## src/rtl/rr_stream_mux.sv

```systemverilog
// N-channel valid/ready stream multiplexer with a registered output stage.
// Channels are picked by a fixed select or round-robin and stay locked until the last beat of a packet.
module rr_stream_mux #(
    parameter  int K  = 8,
    parameter  int N  = 3,
    localparam int SW = $clog2(N)
) (
    input  logic           clk,
    input  logic           rst_n,
    input  logic           mode,
    input  logic [SW-1:0]  sel,
    input  logic [N*K-1:0] in_data,
    input  logic [N-1:0]   in_valid,
    input  logic [N-1:0]   in_last,
    output logic [N-1:0]   in_ready,
    output logic [K-1:0]   out_data,
    output logic           out_valid,
    output logic           out_last,
    input  logic           out_ready,
    output logic [SW-1:0]  grant,
    output logic           busy
);

    logic [K-1:0]  r_out_data;
    logic          r_out_valid;
    logic          r_out_last;
    logic [SW-1:0] r_grant;
    logic          r_busy;
    logic [SW-1:0] r_ptr;

    logic          w_free;
    logic          w_cand_vld;
    logic [SW-1:0] w_cand;
    logic [SW-1:0] w_rr_cand;
    logic          w_rr_vld;
    logic [N-1:0]  w_ready;
    logic          w_in_xfer;
    logic [K-1:0]  w_sel_data;
    logic          w_sel_last;

    assign w_free = !r_out_valid || out_ready;

    // Scan ptr+1, ptr+2, ... so the most recently served channel has lowest priority.
    always_comb begin
        w_rr_vld  = 1'b0;
        w_rr_cand = '0;
        for (int i = 1; i <= N; i++) begin
            int idx;
            idx = (int'(r_ptr) + i) % N;
            if (!w_rr_vld && in_valid[idx]) begin
                w_rr_vld  = 1'b1;
                w_rr_cand = SW'(idx);
            end
        end
    end

    always_comb begin
        w_cand_vld = 1'b0;
        w_cand     = '0;
        if (r_busy) begin
            w_cand_vld = 1'b1;
            w_cand     = r_grant;
        end else if (!mode) begin
            w_cand_vld = (int'(sel) < N);
            w_cand     = sel;
        end else begin
            w_cand_vld = w_rr_vld;
            w_cand     = w_rr_cand;
        end
    end

    always_comb begin
        w_ready    = '0;
        w_sel_data = '0;
        w_sel_last = 1'b0;
        for (int c = 0; c < N; c++) begin
            if (w_cand == SW'(c)) begin
                w_ready[c] = rst_n && w_free && w_cand_vld;
                w_sel_data = in_data[c*K +: K];
                w_sel_last = in_last[c];
            end
        end
    end

    assign in_ready  = w_ready;
    assign w_in_xfer = |(in_valid & w_ready);

    always_ff @(posedge clk or negedge rst_n) begin
        if (!rst_n) begin
            r_out_data  <= '0;
            r_out_valid <= 1'b0;
            r_out_last  <= 1'b0;
            r_grant     <= '0;
            r_busy      <= 1'b0;
            r_ptr       <= SW'(N - 1);
        end else begin
            if (w_in_xfer) begin
                r_out_data  <= w_sel_data;
                r_out_last  <= w_sel_last;
                r_out_valid <= 1'b1;
                r_grant     <= w_cand;
                r_busy      <= !w_sel_last;
                // Pointer moves once per packet, at its final beat.
                if (mode && w_sel_last)
                    r_ptr <= w_cand;
            end else if (r_out_valid && out_ready) begin
                r_out_valid <= 1'b0;
            end
        end
    end

    assign out_data  = r_out_data;
    assign out_valid = r_out_valid;
    assign out_last  = r_out_last;
    assign grant     = r_grant;
    assign busy      = r_busy;

endmodule

```

## config.mk

```make
export PLATFORM = ihp-sg13g2
export DESIGN_NAME = rr_stream_mux
export DESIGN_NICKNAME = d
export VERILOG_FILES = /design/src/rtl/rr_stream_mux.sv
export SDC_FILE = /design/constraint.sdc
export NUM_CORES = 1
export LEC_CHECK = 0
export BUFFER_PORTS_ARGS = -buffer_cell sg13g2_buf_2
export CORE_MARGIN = 22
export CORE_UTILIZATION = 48
export CTS_CLUSTER_DIAMETER = 80
export DETAILED_ROUTE_END_ITERATION = 6
export PLACE_DENSITY = 0.76
export SYNTH_ARGS = -nofsm -noshare
export SYNTH_HDL_FRONTEND = slang
export SYNTH_SLANG_ARGS = --single-unit
```

## constraint.sdc

```tcl
create_clock -name clk -period 1.5 [get_ports clk]
set_input_delay 0.225 -clock clk [delete_from_list [all_inputs] [get_ports clk]]
set_output_delay 0.225 -clock clk [all_outputs]
set_load 0.01 [all_outputs]
```

# Word-level counts from Yosys, hierarchy flattened
# Index checks and enable logic that the tools add are counted.
[op_classes] reduce_logical=15 addsub=3 order_cmp=4 mux=30 div_mod_pow=3 bitwise=1 n_eq_ne=2
[op_table] cell="$lt 32x4->1 const B" n=3
[op_table] cell="$mod 32x3->32 const B" n=3
[op_table] cell="$mux 8" n=3
[op_table] cell="$mux 1" n=19
[op_table] cell="$mux 2" n=5
[op_table] cell="$add 2x2->3 const B" n=2
[op_table] cell="$bmux 1 s2" n=3
[op_table] cell="$logic_and 1x1->1" n=6
[op_table] cell="$logic_not 1->1" n=4
[op_table] cell="$add 2x1->3 const B" n=1
[op_table] cell="$and 3x3->3" n=1
[op_table] cell="$reduce_or 3->1" n=1
[op_table] cell="$eq 2x1->1 const B" n=1
[op_table] cell="$eq 2x2->1 const B" n=1
[op_table] cell="$logic_not 2->1" n=1
[op_table] cell="$lt 2x2->1 const B" n=1
[op_table] cell="$reduce_and 2->1" n=1
[op_table] cell="$reduce_bool 2->1" n=1
[op_table] cell="$logic_or 1x1->1" n=1
[word_totals] in_bits=36 wordCells=64 out_inout_bits=16 regBits=15

# Logic depth before layout (Yosys ltp)
# Gate-level depths: netlist of the first run.
[depth] depth_word=20 mapped_depth=8 depth_no_buf=6

# Worst setup path after synthesis of the first run
# OpenSTA, ideal clock, no wires.
[synth_timing] kind="flip-flop to flip-flop" startpoint="register r_busy (netlist: busy)" endpoint="register r_busy (netlist: busy)" slack_ps=139 path_buffers=2 arrival_time_ps=1239 period_less_slack_ps=1361 t_required_ps=1378 setup_time_ps=122 stages_incl_launch_ff=8 cell_sequence="dfrbpq_1 > mux2_1 > or2_1 > buf_2 > or3_1 > a21oi_2 > buf_4 > mux2_1"
[synth_via] elab_chain_len=6 elab_cells_between_ends=15 cone_classes="eq/ne: 2; mux: 8; bitwise: 1; reduce/logical: 4"
[synth_rtl] item="start: declaration" line="28" text="logic r_busy;"
[synth_rtl] item="start signal: assignment" line="102" text="r_busy <= !w_sel_last;"
[synth_rtl] item="$mux 2" line="60" text="if (r_busy) begin"
[synth_rtl] item="$logic_not 2->1" line="77" text="if (w_cand == SW'(c)) begin"
[synth_rtl] item="$mux 1 (3 in series)" line="77"
[synth_rtl] item="$logic_not 1->1" line="102"
# Parallel ways exist; a longest one is shown, timed or not.
# A chain may end at the register's enable or synchronous reset.

# Final worst setup path of the first run
[layout_timing] startpoint="register r_ptr[0]" endpoint="output in_ready[1]"
[layout_via] elab_chain_len=16 elab_cells_between_ends=32 cone_classes="add/sub: 3; div: 3; eq/ne: 1; mux: 20; reduce/logical: 5"
[layout_rtl] item="start: declaration" line="29" text="logic [SW-1:0] r_ptr;"
[layout_rtl] item="start signal: assignment" line="95" text="r_ptr <= SW'(N - 1);"
[layout_rtl] item="start signal: assignment" line="105" text="r_ptr <= w_cand;"
[layout_rtl] item="$add 2x1->3" line="49" text="idx = (int'(r_ptr) + i) % N;"
[layout_rtl] item="$mod 32x3->32" line="49"
[layout_rtl] item="$bmux 1 s2" line="50" text="if (!w_rr_vld && in_valid[idx]) begin"
[layout_rtl] item="$mux 1 (implied by the code) (2 in series)" line="50"
[layout_rtl] item="$mux 1" line="50"
[layout_rtl] item="$logic_not 1->1" line="50"
[layout_rtl] item="$logic_and 1x1->1" line="50"
[layout_rtl] item="$mux 1" line="50"
[layout_rtl] item="$logic_not 1->1" line="50"
[layout_rtl] item="$logic_and 1x1->1" line="50"
[layout_rtl] item="$mux 2 or $mux 1 (tied branches)" line="50"
[layout_rtl] item="$mux 2 or $mux 1 (tied branches)" line="63" text="end else if (!mode) begin"
[layout_rtl] item="$mux 2 or $mux 1 (tied branches)" line="60"
[layout_rtl] item="$eq 2x1->1 or $logic_and 1x1->1 (tied branches)" line="77, 78"
[layout_rtl] item="$mux 1 (*)" line="77"
[layout_rtl] item="end: declaration" line="15" text="output logic [N-1:0] in_ready,"
# Mark *: on every way between the ends. The rest lies on a longest branch, timed or not. The select of a mux whose other input is x is not followed.

==> summary.json, run 1 <==
{
  "ctsLongestPathBuffers": 2,
  "min_period_over_period": 0.979,
  "taps": 0,
  "clockRootBuffer": "sg13g2_buf_2",
  "largest_net_degree_at_the_start_of_global_routing": 9,
  "final_total_negative_setup_slack_ns": 0,
  "holdCritPathClass": "input port to flip-flop",
  "setup.worst_path.end_class": "primary output",
  "fp.dieArea_um2": 11300,
  "outcome": "finished, final reports clean",
  "final_antenna_net_count": 0,
  "track_usage": 0.0582,
  "synth_flop_cell": "sg13g2_dfrbpq_1",
  "post_cts_hold_buffer_count": 0,
  "yosys-top-cells-count": "sg13g2_inv_1 (25), sg13g2_mux2_1 (23), sg13g2_dfrbpq_1 (15)",
  "achievable-frequency_mhz": 681,
  "drc": 0,
  "worst_ep_required_time_ns": 1.27,
  "finalHoldViolations": 0,
  "timing.critical_path.from": "r_ptr[0]",
  "gpl.final_weighted_congestion": 0.597,
  "dpl_cell_area_um2": 2470,
  "first_pass_grt_wire_length_um": 6790,
  "timing.max_cap.violations": 0,
  "postLayoutCellArea_um2": 2550,
  "core_area_um2": 3740,
  "r2r_start": "r_ptr[0]",
  "clkSlewWorstSetupHoldPaths_ns": 0.05,
  "whs_ns": 0.217,
  "power-per-cell-area_nw_per_um2": 803,
  "worst_pin_slew_ns": 0.269,
  "grt_antenna_before_repair": 0,
  "antennaDiodeCount": 0,
  "setup.reg_to_reg.worst_slack_ns": 0.08,
  "maxSlewViolCount": 0,
  "worst_setup_path_start_kind": "flip-flop",
  "leakage_nw": 92.3,
  "tritoncts.num_buffers": 5,
  "growth_of_design_area_from_synthesis_to_finish_pct": 37.0,
  "vdd_ir_drop_max_mv": 10.9,
  "cp_slowest_cell": "sg13g2_dfrbpq_2",
  "wl_final_um": 4570,
  "dpl.hpwl_um": 3790,
  "distinct_cell_type_count_of_the_synthesized_netlist": 20,
  "cp_max_fo": 7,
  "floorplan.rows": 16,
  "ys_ff_latch": 15,
  "fillCellCount": 187,
  "detail_route.wl_per_cell_um": 23.7,
  "cell_by_cell_listing_of_the_critical_path": "nor2b_2, o21ai_1, a221oi_1, buf_2, buf_8, and2_1, and2_1, buf_2",
  "num-nets-final": 230,
  "routed_via_density": 5.53,
  "synth_cells": 123,
  "die-width_um": 106,
  "detailroute.via_count": 1068,
  "aggregate_global_routing_overflow": 0,
  "clock_latency_ns": 0.19,
  "fanout_violations": 0,
  "numPortBuffers": 51,
  "post-route-min-period_ns": 1.47,
  "mappedNetlistNets": 159,
  "synthesis.yosys.warnings": 1,
  "slew_headroom": 0.893,
  "synth.cell_area_um2": 1870,
  "critPathKind": "flip-flop to primary output",
  "ioPinCount": 52,
  "die_height_um": 106,
  "worst_ep_arrival_time_ns": 1.24,
  "synth.largest_area_cell": "sg13g2_dfrbpq_1",
  "final_core_util": 0.682,
  "syn_area_per_cell_um2": 15.2,
  "setup_viol_count_final": 0,
  "drt_iter0_drc": 97,
  "length_in_cells_of_the_worst_reg_to_reg_path": 8,
  "rsz0062_at_grt": "true",
  "cts_sinks": 15,
  "final.setup_skew_ns": 0.00313,
  "dr.pass1.iters": 4,
  "worstSetupEndpoint": "in_ready[1]",
  "layout_cell_share_with_drive_strength_beyond_1": 0.358,
  "yosys.cell_count.top_type": "sg13g2_inv_1",
  "top_cells_by_area_synth": "sg13g2_dfrbpq_1 (39%), sg13g2_mux2_1 (22%), sg13g2_inv_1 (7.3%), sg13g2_o21ai_1 (6.3%), sg13g2_nand3_1 (4.9%)",
  "cts_tree": "done",
  "synth_top_area_share": 0.394,
  "critical-path-max-stage-delay_ns": 0.21,
  "start_util": 0.498,
  "cts_htree_levels": 2,
  "number_of_global_route_vias_before_repair": 1046,
  "synth_seq_area_share": 0.394,
  "r2r_end": "r_ptr[0]"
}
cells by family after synthesis:
family          count (synthesis)  synth area share
simple gates                   35             0.176
compound gates                 18             0.100
flops                          15             0.394
buf+inv                        32             0.106
mux                            23             0.224
flip-flops by register name, summed over array words and instances, names as in the netlist:
signal	count
out_last	1
r_ptr	2
out_valid	1
out_data	8
busy	1
grant	2
worst max-delay path, delay by kind of cell, from the launching register on:
| family | cells | cell delay [ns] |
|---|---|---|
| buf+inv | 3 | 0.33 |
| compound gates | 2 | 0.26 |
| simple gates | 3 | 0.25 |
| flops | 1 | 0.21 |
how the worst min path moves through the flow:
stage / start / to / slack [ns] / depth (start not counted)
after floorplan: r_ptr[1] / r_ptr[1] / 0.31 / 1
after global placement: grant[0] / grant[0] / 0.31 / 2
after detailed placement: grant[0] / grant[0] / 0.31 / 2
after CTS: in_valid[2] / grant[1] / 0.21 / 3
after global routing: in_valid[2] / grant[1] / 0.21 / 3
final: in_valid[2] / grant[1] / 0.22 / 3
routing by layer:
metal	global-route usage	wire length, µm	up-vias
Metal1	-	-	564
Metal2	0.143	2230	476
Metal3	0.0955	2230	28
Metal4	0	115	0
Metal5	0	0	-
cell type report:
| class | instances | area, µm² | share of cell area |
|---|---|---|---|
| flip-flops and latches | 15 | 738 | 0.289 |
| repair buffers | 71 | 679 | 0.266 |
| clock buffers | 5 | 45.4 | 0.0178 |
| multi-input cells | 76 | 951 | 0.372 |
| inverters | 25 | 136 | 0.0533 |
| clock inverters | 1 | 5.44 | 0.00213 |
power by group:
part	switching, mW	internal [mW]	total [mW]
combinational	0.421	0.570	0.991
sequential	0.0853	0.816	0.901
clock	0.0907	0.0678	0.159
layout by cell type, fill, tap and decap left out, types with 3 or more instances in the layout:
cell type	netlist	final
sg13g2_a221oi_1	3	3
sg13g2_inv_1	25	26
sg13g2_or3_1	3	3
sg13g2_and2_1	5	5
sg13g2_or2_1	4	4
sg13g2_o21ai_1	13	13
sg13g2_nor3_1	3	3
sg13g2_mux2_1	23	23
sg13g2_buf_8	0	4
sg13g2_nor2b_1	5	3
sg13g2_dfrbpq_1	15	13
sg13g2_buf_1	4	13
sg13g2_nand3_1	10	10
sg13g2_buf_2	2	59
through the flow:
step | power, mW | std cells | setup WS, ns
3_5_place_dp | 1.89 | 185 | -0.0443
5_1_grt | 2.18 | 193 | -0.0392
6_report | 2.05 | 193 | 0.0320
4_1_cts | 2.05 | 192 | 0.00362
2_1_floorplan | 1.48 | 123 | 0.139
3_3_place_gp | 1.85 | 185 | -0.0218
repair_timing:
action | 4_1_cts | 5_1_grt
resized for setup | 0 | 5
pin swaps | 1 | 2
setup buffers | 1 | 1
endpoints found under the hold margin | 0 | 0
endpoints found under the setup margin | 3 | 14
cloned | 0 | 0
Power figures use the tool's default switching activity.
==> run 2, diff against run 1 <==
MAX_ROUTING_LAYER = Metal4   (was not set)
==> summary.json, run 2 (same netlist as run 1, synthesis figures left out) <==
{
  "outcome": "finished, final reports clean",
  "setup.worst_path.end_class": "primary output",
  "number_of_global_route_vias_before_repair": {"value": 1060, "change": "+1.3%"},
  "dpl.hpwl": {"value": 3790, "unit": "µm", "change": "unchanged"},
  "timing.max_cap.violations": {"value": 0, "change": "unchanged"},
  "worst_ep_required_time": {"value": 1.27, "unit": "ns", "change": "about the same"},
  "length_in_cells_of_the_worst_reg_to_reg_path": {"value": 7, "change": "-1"},
  "aggregate_global_routing_overflow": {"value": 0, "change": "unchanged"},
  "clockRootBuffer": "sg13g2_buf_2",
  "drc": {"value": 0, "change": "unchanged"},
  "routed_via_density": {"value": 5.50, "change": "-0.66%"},
  "hold_start": "in_valid[2]",
  "mostFrequentLayoutCells": "sg13g2_buf_2 (59), sg13g2_inv_1 (26), sg13g2_mux2_1 (23)",
  "fp.dieArea": {"value": 11300, "unit": "µm²", "change": "unchanged"},
  "final_core_util": {"value": 0.679, "change": "-0.00291"},
  "fanout_violations": {"value": 0, "change": "unchanged"},
  "setup_viol_count_final": {"value": 0, "change": "unchanged"},
  "tritoncts.num_buffers": {"value": 5, "change": "unchanged"},
  "detailroute.via_count": {"value": 1061, "change": "-0.66%"},
  "first_pass_grt_wire_length": {"value": 6790, "unit": "µm", "change": "unchanged"},
  "gpl.final_weighted_congestion": {"value": 0.748, "change": "+25%"},
  "clock_latency": {"value": 0.18, "unit": "ns", "change": "about the same"},
  "wl_final": {"value": 4550, "unit": "µm", "change": "-0.37%"},
  "cpLargestDelayFamily": "buffers and inverters",
  "worst_pin_slew": {"value": 0.259, "unit": "ns", "change": "-0.0103 ns"},
  "drt_iter0_drc": {"value": 73, "change": "-25%"},
  "die-width": {"value": 106, "unit": "µm", "change": "unchanged"},
  "grt_antenna_before_repair": {"value": 0, "change": "unchanged"},
  "power-per-cell-area": {"value": 804, "unit": "nW/µm²", "change": "+0.20%"},
  "critPathKind": "flip-flop to primary output",
  "worst_hold_path.num_cells": {"value": 3, "change": "unchanged"},
  "dr.pass1.iters": {"value": 4, "change": "unchanged"},
  "worst_setup_path_start_kind": "flip-flop",
  "cts_sinks": {"value": 15, "change": "unchanged"},
  "final.setup_skew": {"value": 0.00303, "unit": "ns", "change": "-0.000106 ns"},
  "worst_hold_path.endpoint": "grant[1]",
  "slew_headroom": {"value": 0.897, "change": "+0.00410"},
  "detail_route.wl_per_cell": {"value": 23.6, "unit": "µm", "change": "-0.37%"},
  "rsz0062_at_grt": "true",
  "r2r_end": "out_data[1]",
  "finalNonFillerCells": {"value": 193, "change": "unchanged"},
  "worst_ep_arrival_time": {"value": 1.25, "unit": "ns", "change": "about the same"},
  "layout_cell_share_with_drive_strength_beyond_1": {"value": 0.352, "change": "-0.00518"},
  "antennaDiodeCount": {"value": 0, "change": "unchanged"},
  "critPathBufInv": {"value": 3, "change": "unchanged"},
  "start_util": {"value": 0.498, "change": "unchanged"},
  "track_usage": {"value": 0.0811, "change": "+0.0230"},
  "ioPinCount": {"value": 52, "change": "unchanged"},
  "cts_htree_levels": {"value": 2, "change": "unchanged"},
  "die_height": {"value": 106, "unit": "µm", "change": "unchanged"},
  "ctsLongestPathBuffers": {"value": 2, "change": "unchanged"},
  "maxSlewViolCount": {"value": 0, "change": "unchanged"},
  "final.setup.worst_slack": {"value": 0.0273, "unit": "ns", "change": "-0.00469 ns"},
  "num-nets-final": {"value": 230, "change": "unchanged"},
  "achievable-frequency": {"value": 679, "unit": "MHz", "change": "-0.32%"},
  "post_cts_hold_buffer_count": {"value": 0, "change": "unchanged"},
  "core_area": {"value": 3740, "unit": "µm²", "change": "unchanged"},
  "critical-path-max-stage-delay": {"value": 0.21, "unit": "ns", "change": "about the same"},
  "taps": {"value": 0, "change": "unchanged"},
  "min_period_over_period": {"value": 0.982, "change": "+0.00313"},
  "largest_reg_flops": {"value": 8, "change": "unchanged"},
  "finalHoldViolations": {"value": 0, "change": "unchanged"},
  "holdCritPathClass": "input port to flip-flop",
  "clkSlewWorstSetupHoldPaths": {"value": 0.05, "unit": "ns", "change": "about the same"},
  "setup.reg_to_reg.worst_slack": {"value": 0.07, "unit": "ns", "change": "about the same"},
  "power": {"value": 2.05, "unit": "mW", "change": "-0.23%"},
  "post-route-min-period": {"value": 1.47, "unit": "ns", "change": "+0.00469 ns"},
  "growth_of_design_area_from_synthesis_to_finish_pct": 36.4,
  "final_antenna_net_count": {"value": 0, "change": "unchanged"},
  "dp_worst_setup_slack": {"value": -0.0443, "unit": "ns", "change": "unchanged"},
  "placed_cells": {"value": 185, "change": "unchanged"},
  "floorplan.rows": {"value": 16, "change": "unchanged"},
  "r2r_start": "busy",
  "leakage": {"value": 92.6, "unit": "nW", "change": "+0.33%"},
  "largest_net_degree_at_the_start_of_global_routing": {"value": 9, "change": "unchanged"},
  "cell_by_cell_listing_of_the_critical_path": "nor2b_2, o21ai_1, a221oi_1, buf_2, buf_8, and2_1, and2_1, buf_2",
  "cp_max_fo": {"value": 7, "change": "unchanged"},
  "final_common_cell": "sg13g2_buf_2",
  "vdd_ir_drop_max": {"value": 9.35, "unit": "mV", "change": "-14%"},
  "numPortBuffers": {"value": 51, "change": "unchanged"},
  "cp_slowest_cell": "sg13g2_dfrbpq_2",
  "cts_tree": "done"
}
==> run 2: cell types whose count changed in the layout (fill, tap and decap cells not counted) <==
cell / delta
sg13g2_nor4_2: -1
sg13g2_nor4_1: +1
==> run 2: layout make-up <==
class / count / area [µm²]
timing repair buffer: 71 / 679
clock inverter: 1 / 5.44
multi-input combinational: 76 / 940
clock buffer: 5 / 45.4
inverter: 25 / 136
fill: 190 / 1200
sequential: 15 / 738
==> run 2: worst register-to-register path, stage by stage, from the launching register on <==
cell and delay [ns]:
sg13g2_dfrbpq_2 0.23, sg13g2_nor4_1 0.21, sg13g2_a221oi_1 0.15, sg13g2_buf_2 0.13, sg13g2_or3_1 0.16, sg13g2_a21oi_2 0.15, sg13g2_buf_8 0.13, sg13g2_mux2_1 0.15
==> run 2: timing repair <==
action	CTS	global route
pin swaps	1	2
setup buffers	1	1
gates cloned	0	0
endpoints found under the setup margin	3	13
resized for setup	0	4
==> run 2: per-layer routing <==
layer	vias up	routed length, µm	GRT usage
Metal5	-	0	-
Metal2	465	2190	0.143
Metal1	564	-	-
Metal4	0	145	0
Metal3	32	2220	0.0955
==> run 2: how the worst max path moves through the flow <==
stage,end,cells after the start,startpoint,slack (ns)
after floorplan,busy,7,busy,0.14
after global placement,r_ptr[1],8,in_valid[0],-0.02
after detailed placement,r_ptr[1],8,in_valid[0],-0.04
after CTS,in_ready[1],7,busy,0.004
after global routing,in_ready[2],6,busy,-0.04
final,in_ready[1],8,r_ptr[0],0.03
==> run 2: per-stage QoR <==
| step | hold slack [ns] | area, µm² | setup TNS [ns] |
|---|---|---|---|
| floorplan | 0.308 | 1870 | 0 |
| global placement | 0.306 | 2470 | -0.0374 |
| detailed placement | 0.308 | 2470 | -0.199 |
| CTS | 0.214 | 2520 | 0 |
| global route | 0.209 | 2540 | -0.0627 |
| finish | 0.218 | 2540 | 0 |
==> run 2: power by group <==
part | internal, mW | switching (mW)
registers | 0.816 | 0.0840
clock network | 0.0677 | 0.0898
logic | 0.569 | 0.419
total | 1.45 | 0.593
==> run 3, diff against run 2 <==
GPL_TIMING_DRIVEN = 0   (was not set)
SKIP_CTS_REPAIR_TIMING = 1   (was not set)
==> summary.json, run 3 (same netlist as run 1, synthesis figures left out) <==
{
  "outcome": "finished, final reports clean",
  "worst_setup_path_start_kind": "flip-flop",
  "ctsLongestPathBuffers": {"value": 2, "change": "unchanged"},
  "crit_top_cell": "sg13g2_buf_2",
  "leakage": {"value": 82.8, "unit": "nW", "change": "-11%"},
  "detail_route.wl_per_cell": {"value": 24.8, "unit": "µm", "change": "+4.9%"},
  "critPathBufInv": {"value": 4, "change": "+1"},
  "setup.reg_to_reg.worst_slack": {"value": 0.04, "unit": "ns", "change": "-0.03 ns"},
  "ioPinCount": {"value": 52, "change": "unchanged"},
  "detailroute.via_count": {"value": 1119, "change": "+5.5%"},
  "largest_net_degree_at_the_start_of_global_routing": {"value": 9, "change": "unchanged"},
  "worst_ep_required_time": {"value": 1.27, "unit": "ns", "change": "about the same"},
  "achievable-frequency": {"value": 670, "unit": "MHz", "change": "-1.3%"},
  "holdCritPathClass": "input port to asynchronous set/reset pin",
  "critPathKind": "flip-flop to primary output",
  "final_common_cell": "sg13g2_buf_2",
  "mostFrequentLayoutCells": "sg13g2_buf_2 (61), sg13g2_inv_1 (26), sg13g2_mux2_1 (23)",
  "final_total_negative_setup_slack": {"value": 0, "unit": "ns", "change": "unchanged"},
  "drt_iter0_drc": {"value": 56, "change": "-23%"},
  "clockRootBuffer": "sg13g2_buf_2",
  "die-width": {"value": 106, "unit": "µm", "change": "unchanged"},
  "r2r_end": "out_last",
  "start_util": {"value": 0.498, "change": "unchanged"},
  "post-route-min-period": {"value": 1.49, "unit": "ns", "change": "+0.0195 ns"},
  "metal3RoutedLength": {"value": 2360, "unit": "µm", "change": "+6.3%"},
  "dr.pass1.iters": {"value": 4, "change": "unchanged"},
  "worst_ep_arrival_time": {"value": 1.27, "unit": "ns", "change": "+0.02 ns"},
  "core_area": {"value": 3740, "unit": "µm²", "change": "unchanged"},
  "track_usage": {"value": 0.0829, "change": "+0.00172"},
  "setup.worst_path.end_class": "primary output",
  "antennaDiodeCount": {"value": 0, "change": "unchanged"},
  "taps": {"value": 0, "change": "unchanged"},
  "maxSlewViolCount": {"value": 0, "change": "unchanged"},
  "numPortBuffers": {"value": 51, "change": "unchanged"},
  "cts_sinks": {"value": 15, "change": "unchanged"},
  "dpl.hpwl": {"value": 3760, "unit": "µm", "change": "-0.75%"},
  "multiInputGateArea": {"value": 960, "unit": "µm²", "change": "+2.1%"},
  "r2r_start": "busy",
  "layout_cell_share_with_drive_strength_beyond_1": {"value": 0.380, "change": "+0.0282"},
  "gpl.final_weighted_congestion": {"value": 0.734, "change": "-1.9%"},
  "clock_latency": {"value": 0.19, "unit": "ns", "change": "about the same"},
  "wl_metal2": {"value": 2470, "unit": "µm", "change": "+13%"},
  "final_antenna_net_count": {"value": 0, "change": "unchanged"},
  "rsz0062_at_grt": "true",
  "power-per-cell-area": {"value": 823, "unit": "nW/µm²", "change": "+2.4%"},
  "grt_antenna_before_repair": {"value": 0, "change": "unchanged"},
  "cp_max_fo": {"value": 8, "change": "+1"},
  "aggregate_global_routing_overflow": {"value": 0, "change": "unchanged"},
  "tritoncts.num_buffers": {"value": 5, "change": "unchanged"},
  "worstSetupEndpoint": "in_ready[1]",
  "number_of_global_route_vias_before_repair": {"value": 1104, "change": "+4.2%"},
  "wl_final": {"value": 5070, "unit": "µm", "change": "+11%"},
  "whs": {"value": 0.210, "unit": "ns", "change": "-0.00810 ns"},
  "die_height": {"value": 106, "unit": "µm", "change": "unchanged"},
  "critical-path-max-stage-delay": {"value": 0.20, "unit": "ns", "change": "about the same"},
  "cell_by_cell_listing_of_the_critical_path": "nor2b_2, o21ai_1, a221oi_1, buf_2, buf_2, buf_8, and2_1, and2_1, buf_2",
  "cts_tree": "done",
  "cp_slowest_cell": "sg13g2_dfrbpq_2",
  "fillCellCount": {"value": 187, "change": "-1.6%"},
  "cpLargestDelayFamily": "buffers and inverters",
  "drc": {"value": 0, "change": "unchanged"},
  "timing.max_cap.violations": {"value": 0, "change": "unchanged"},
  "routed_via_density": {"value": 5.46, "change": "-0.71%"},
  "seq_area": {"value": 738, "unit": "µm²", "change": "unchanged"},
  "fp.dieArea": {"value": 11300, "unit": "µm²", "change": "unchanged"},
  "worst_pin_slew": {"value": 0.229, "unit": "ns", "change": "-0.0299 ns"},
  "final.setup_skew": {"value": 0.00700, "unit": "ns", "change": "+0.00397 ns"},
  "wl_metal4": {"value": 249, "unit": "µm", "change": "+72%"},
  "floorplan.rows": {"value": 16, "change": "unchanged"},
  "cts_htree_levels": {"value": 2, "change": "unchanged"},
  "clkSlewWorstSetupHoldPaths": {"value": 0.05, "unit": "ns", "change": "about the same"},
  "timing.critical_path.from": "r_ptr[0]",
  "worstSetupPathDepth": {"value": 9, "change": "+1"},
  "num-nets-final": {"value": 242, "change": "+5.2%"},
  "growth_of_design_area_from_synthesis_to_finish_pct": 46.4,
  "first_pass_grt_wire_length": {"value": 7000, "unit": "µm", "change": "+3.1%"},
  "min_period_over_period": {"value": 0.995, "change": "+0.0130"},
  "length_in_cells_of_the_worst_reg_to_reg_path": {"value": 9, "change": "+2"},
  "setup_viol_count_final": {"value": 0, "change": "unchanged"},
  "finalHoldViolations": {"value": 0, "change": "unchanged"},
  "largest_reg_flops": {"value": 8, "change": "unchanged"},
  "fanout_violations": {"value": 0, "change": "unchanged"},
  "vdd_ir_drop_max": {"value": 5.79, "unit": "mV", "change": "-38%"},
  "slew_headroom": {"value": 0.909, "change": "+0.0119"}
}
-- run 3: cell types whose count changed in the layout (fill, tap and decap cells not counted) --
cell           before  now
sg13g2_buf_2       59   61
sg13g2_nor3_1       3    2
sg13g2_buf_1       13   18
sg13g2_buf_16       0    1
sg13g2_buf_4        0    3
sg13g2_buf_8        4    5
sg13g2_nor3_2       0    1
sg13g2_nor4_2       0    1
sg13g2_or2_2        0    1
sg13g2_nor4_1       1    0
sg13g2_or2_1        4    3
-- run 3: worst register-to-register path: stages, from the launching register on --
cell             delay [ns]
sg13g2_dfrbpq_2        0.22
sg13g2_nor4_2          0.16
sg13g2_a221oi_1        0.10
sg13g2_buf_2           0.13
sg13g2_buf_1           0.09
sg13g2_or3_1           0.16
sg13g2_a21oi_2         0.11
sg13g2_buf_8           0.10
sg13g2_buf_4           0.12
sg13g2_mux2_1          0.17
-- run 3: cell type report --
type / instances / share of cell area
buffer: 6 / 0.0359
clock buffer: 5 / 0.0166
clock inverter: 1 / 0.00199
inverter: 25 / 0.0498
multi-input combinational: 76 / 0.351
sequential: 15 / 0.270
timing repair buffer: 77 / 0.274
-- run 3: worst min-delay path by stage --
stage / startpoint / endpoint / slack (ns) / depth (start not counted)
6_report: rst_n / out_last / 0.21 / 1
5_1_grt: rst_n / out_last / 0.20 / 1
4_1_cts: rst_n / out_last / 0.21 / 1
3_5_place_dp: grant[0] / grant[0] / 0.30 / 2
3_3_place_gp: grant[0] / grant[0] / 0.31 / 2
2_1_floorplan: r_ptr[1] / r_ptr[1] / 0.31 / 1
-- run 3: per-stage QoR --
stage          instance area (µm²)  setup slack (ns)  std cells  utilization  total power, mW
3_5_place_dp                  2380            -0.430        181        0.635             1.81
5_1_grt                       2730           -0.0987        205        0.729             2.37
3_3_place_gp                  2330           -0.0691        174        0.622             1.75
6_report                      2730           0.00782        205        0.729             2.25
2_1_floorplan                 1870             0.139        123            -             1.48
4_1_cts                       2430            -0.281        187        0.649             1.96
-- run 3: routing by layer --
layer / GRT usage / vias to the layer above / part of all wire
Metal5: - / - / 0
Metal4: 0 / 0 / 0.049
Metal3: 0.0968 / 43 / 0.46
Metal2: 0.147 / 491 / 0.49
Metal1: - / 585 / -
-- run 3: where the power goes --
part           internal [mW]  switching [mW]
Clock                 0.0677          0.0895
Sequential             0.816          0.0825
Combinational          0.701           0.491
Total                   1.58           0.663
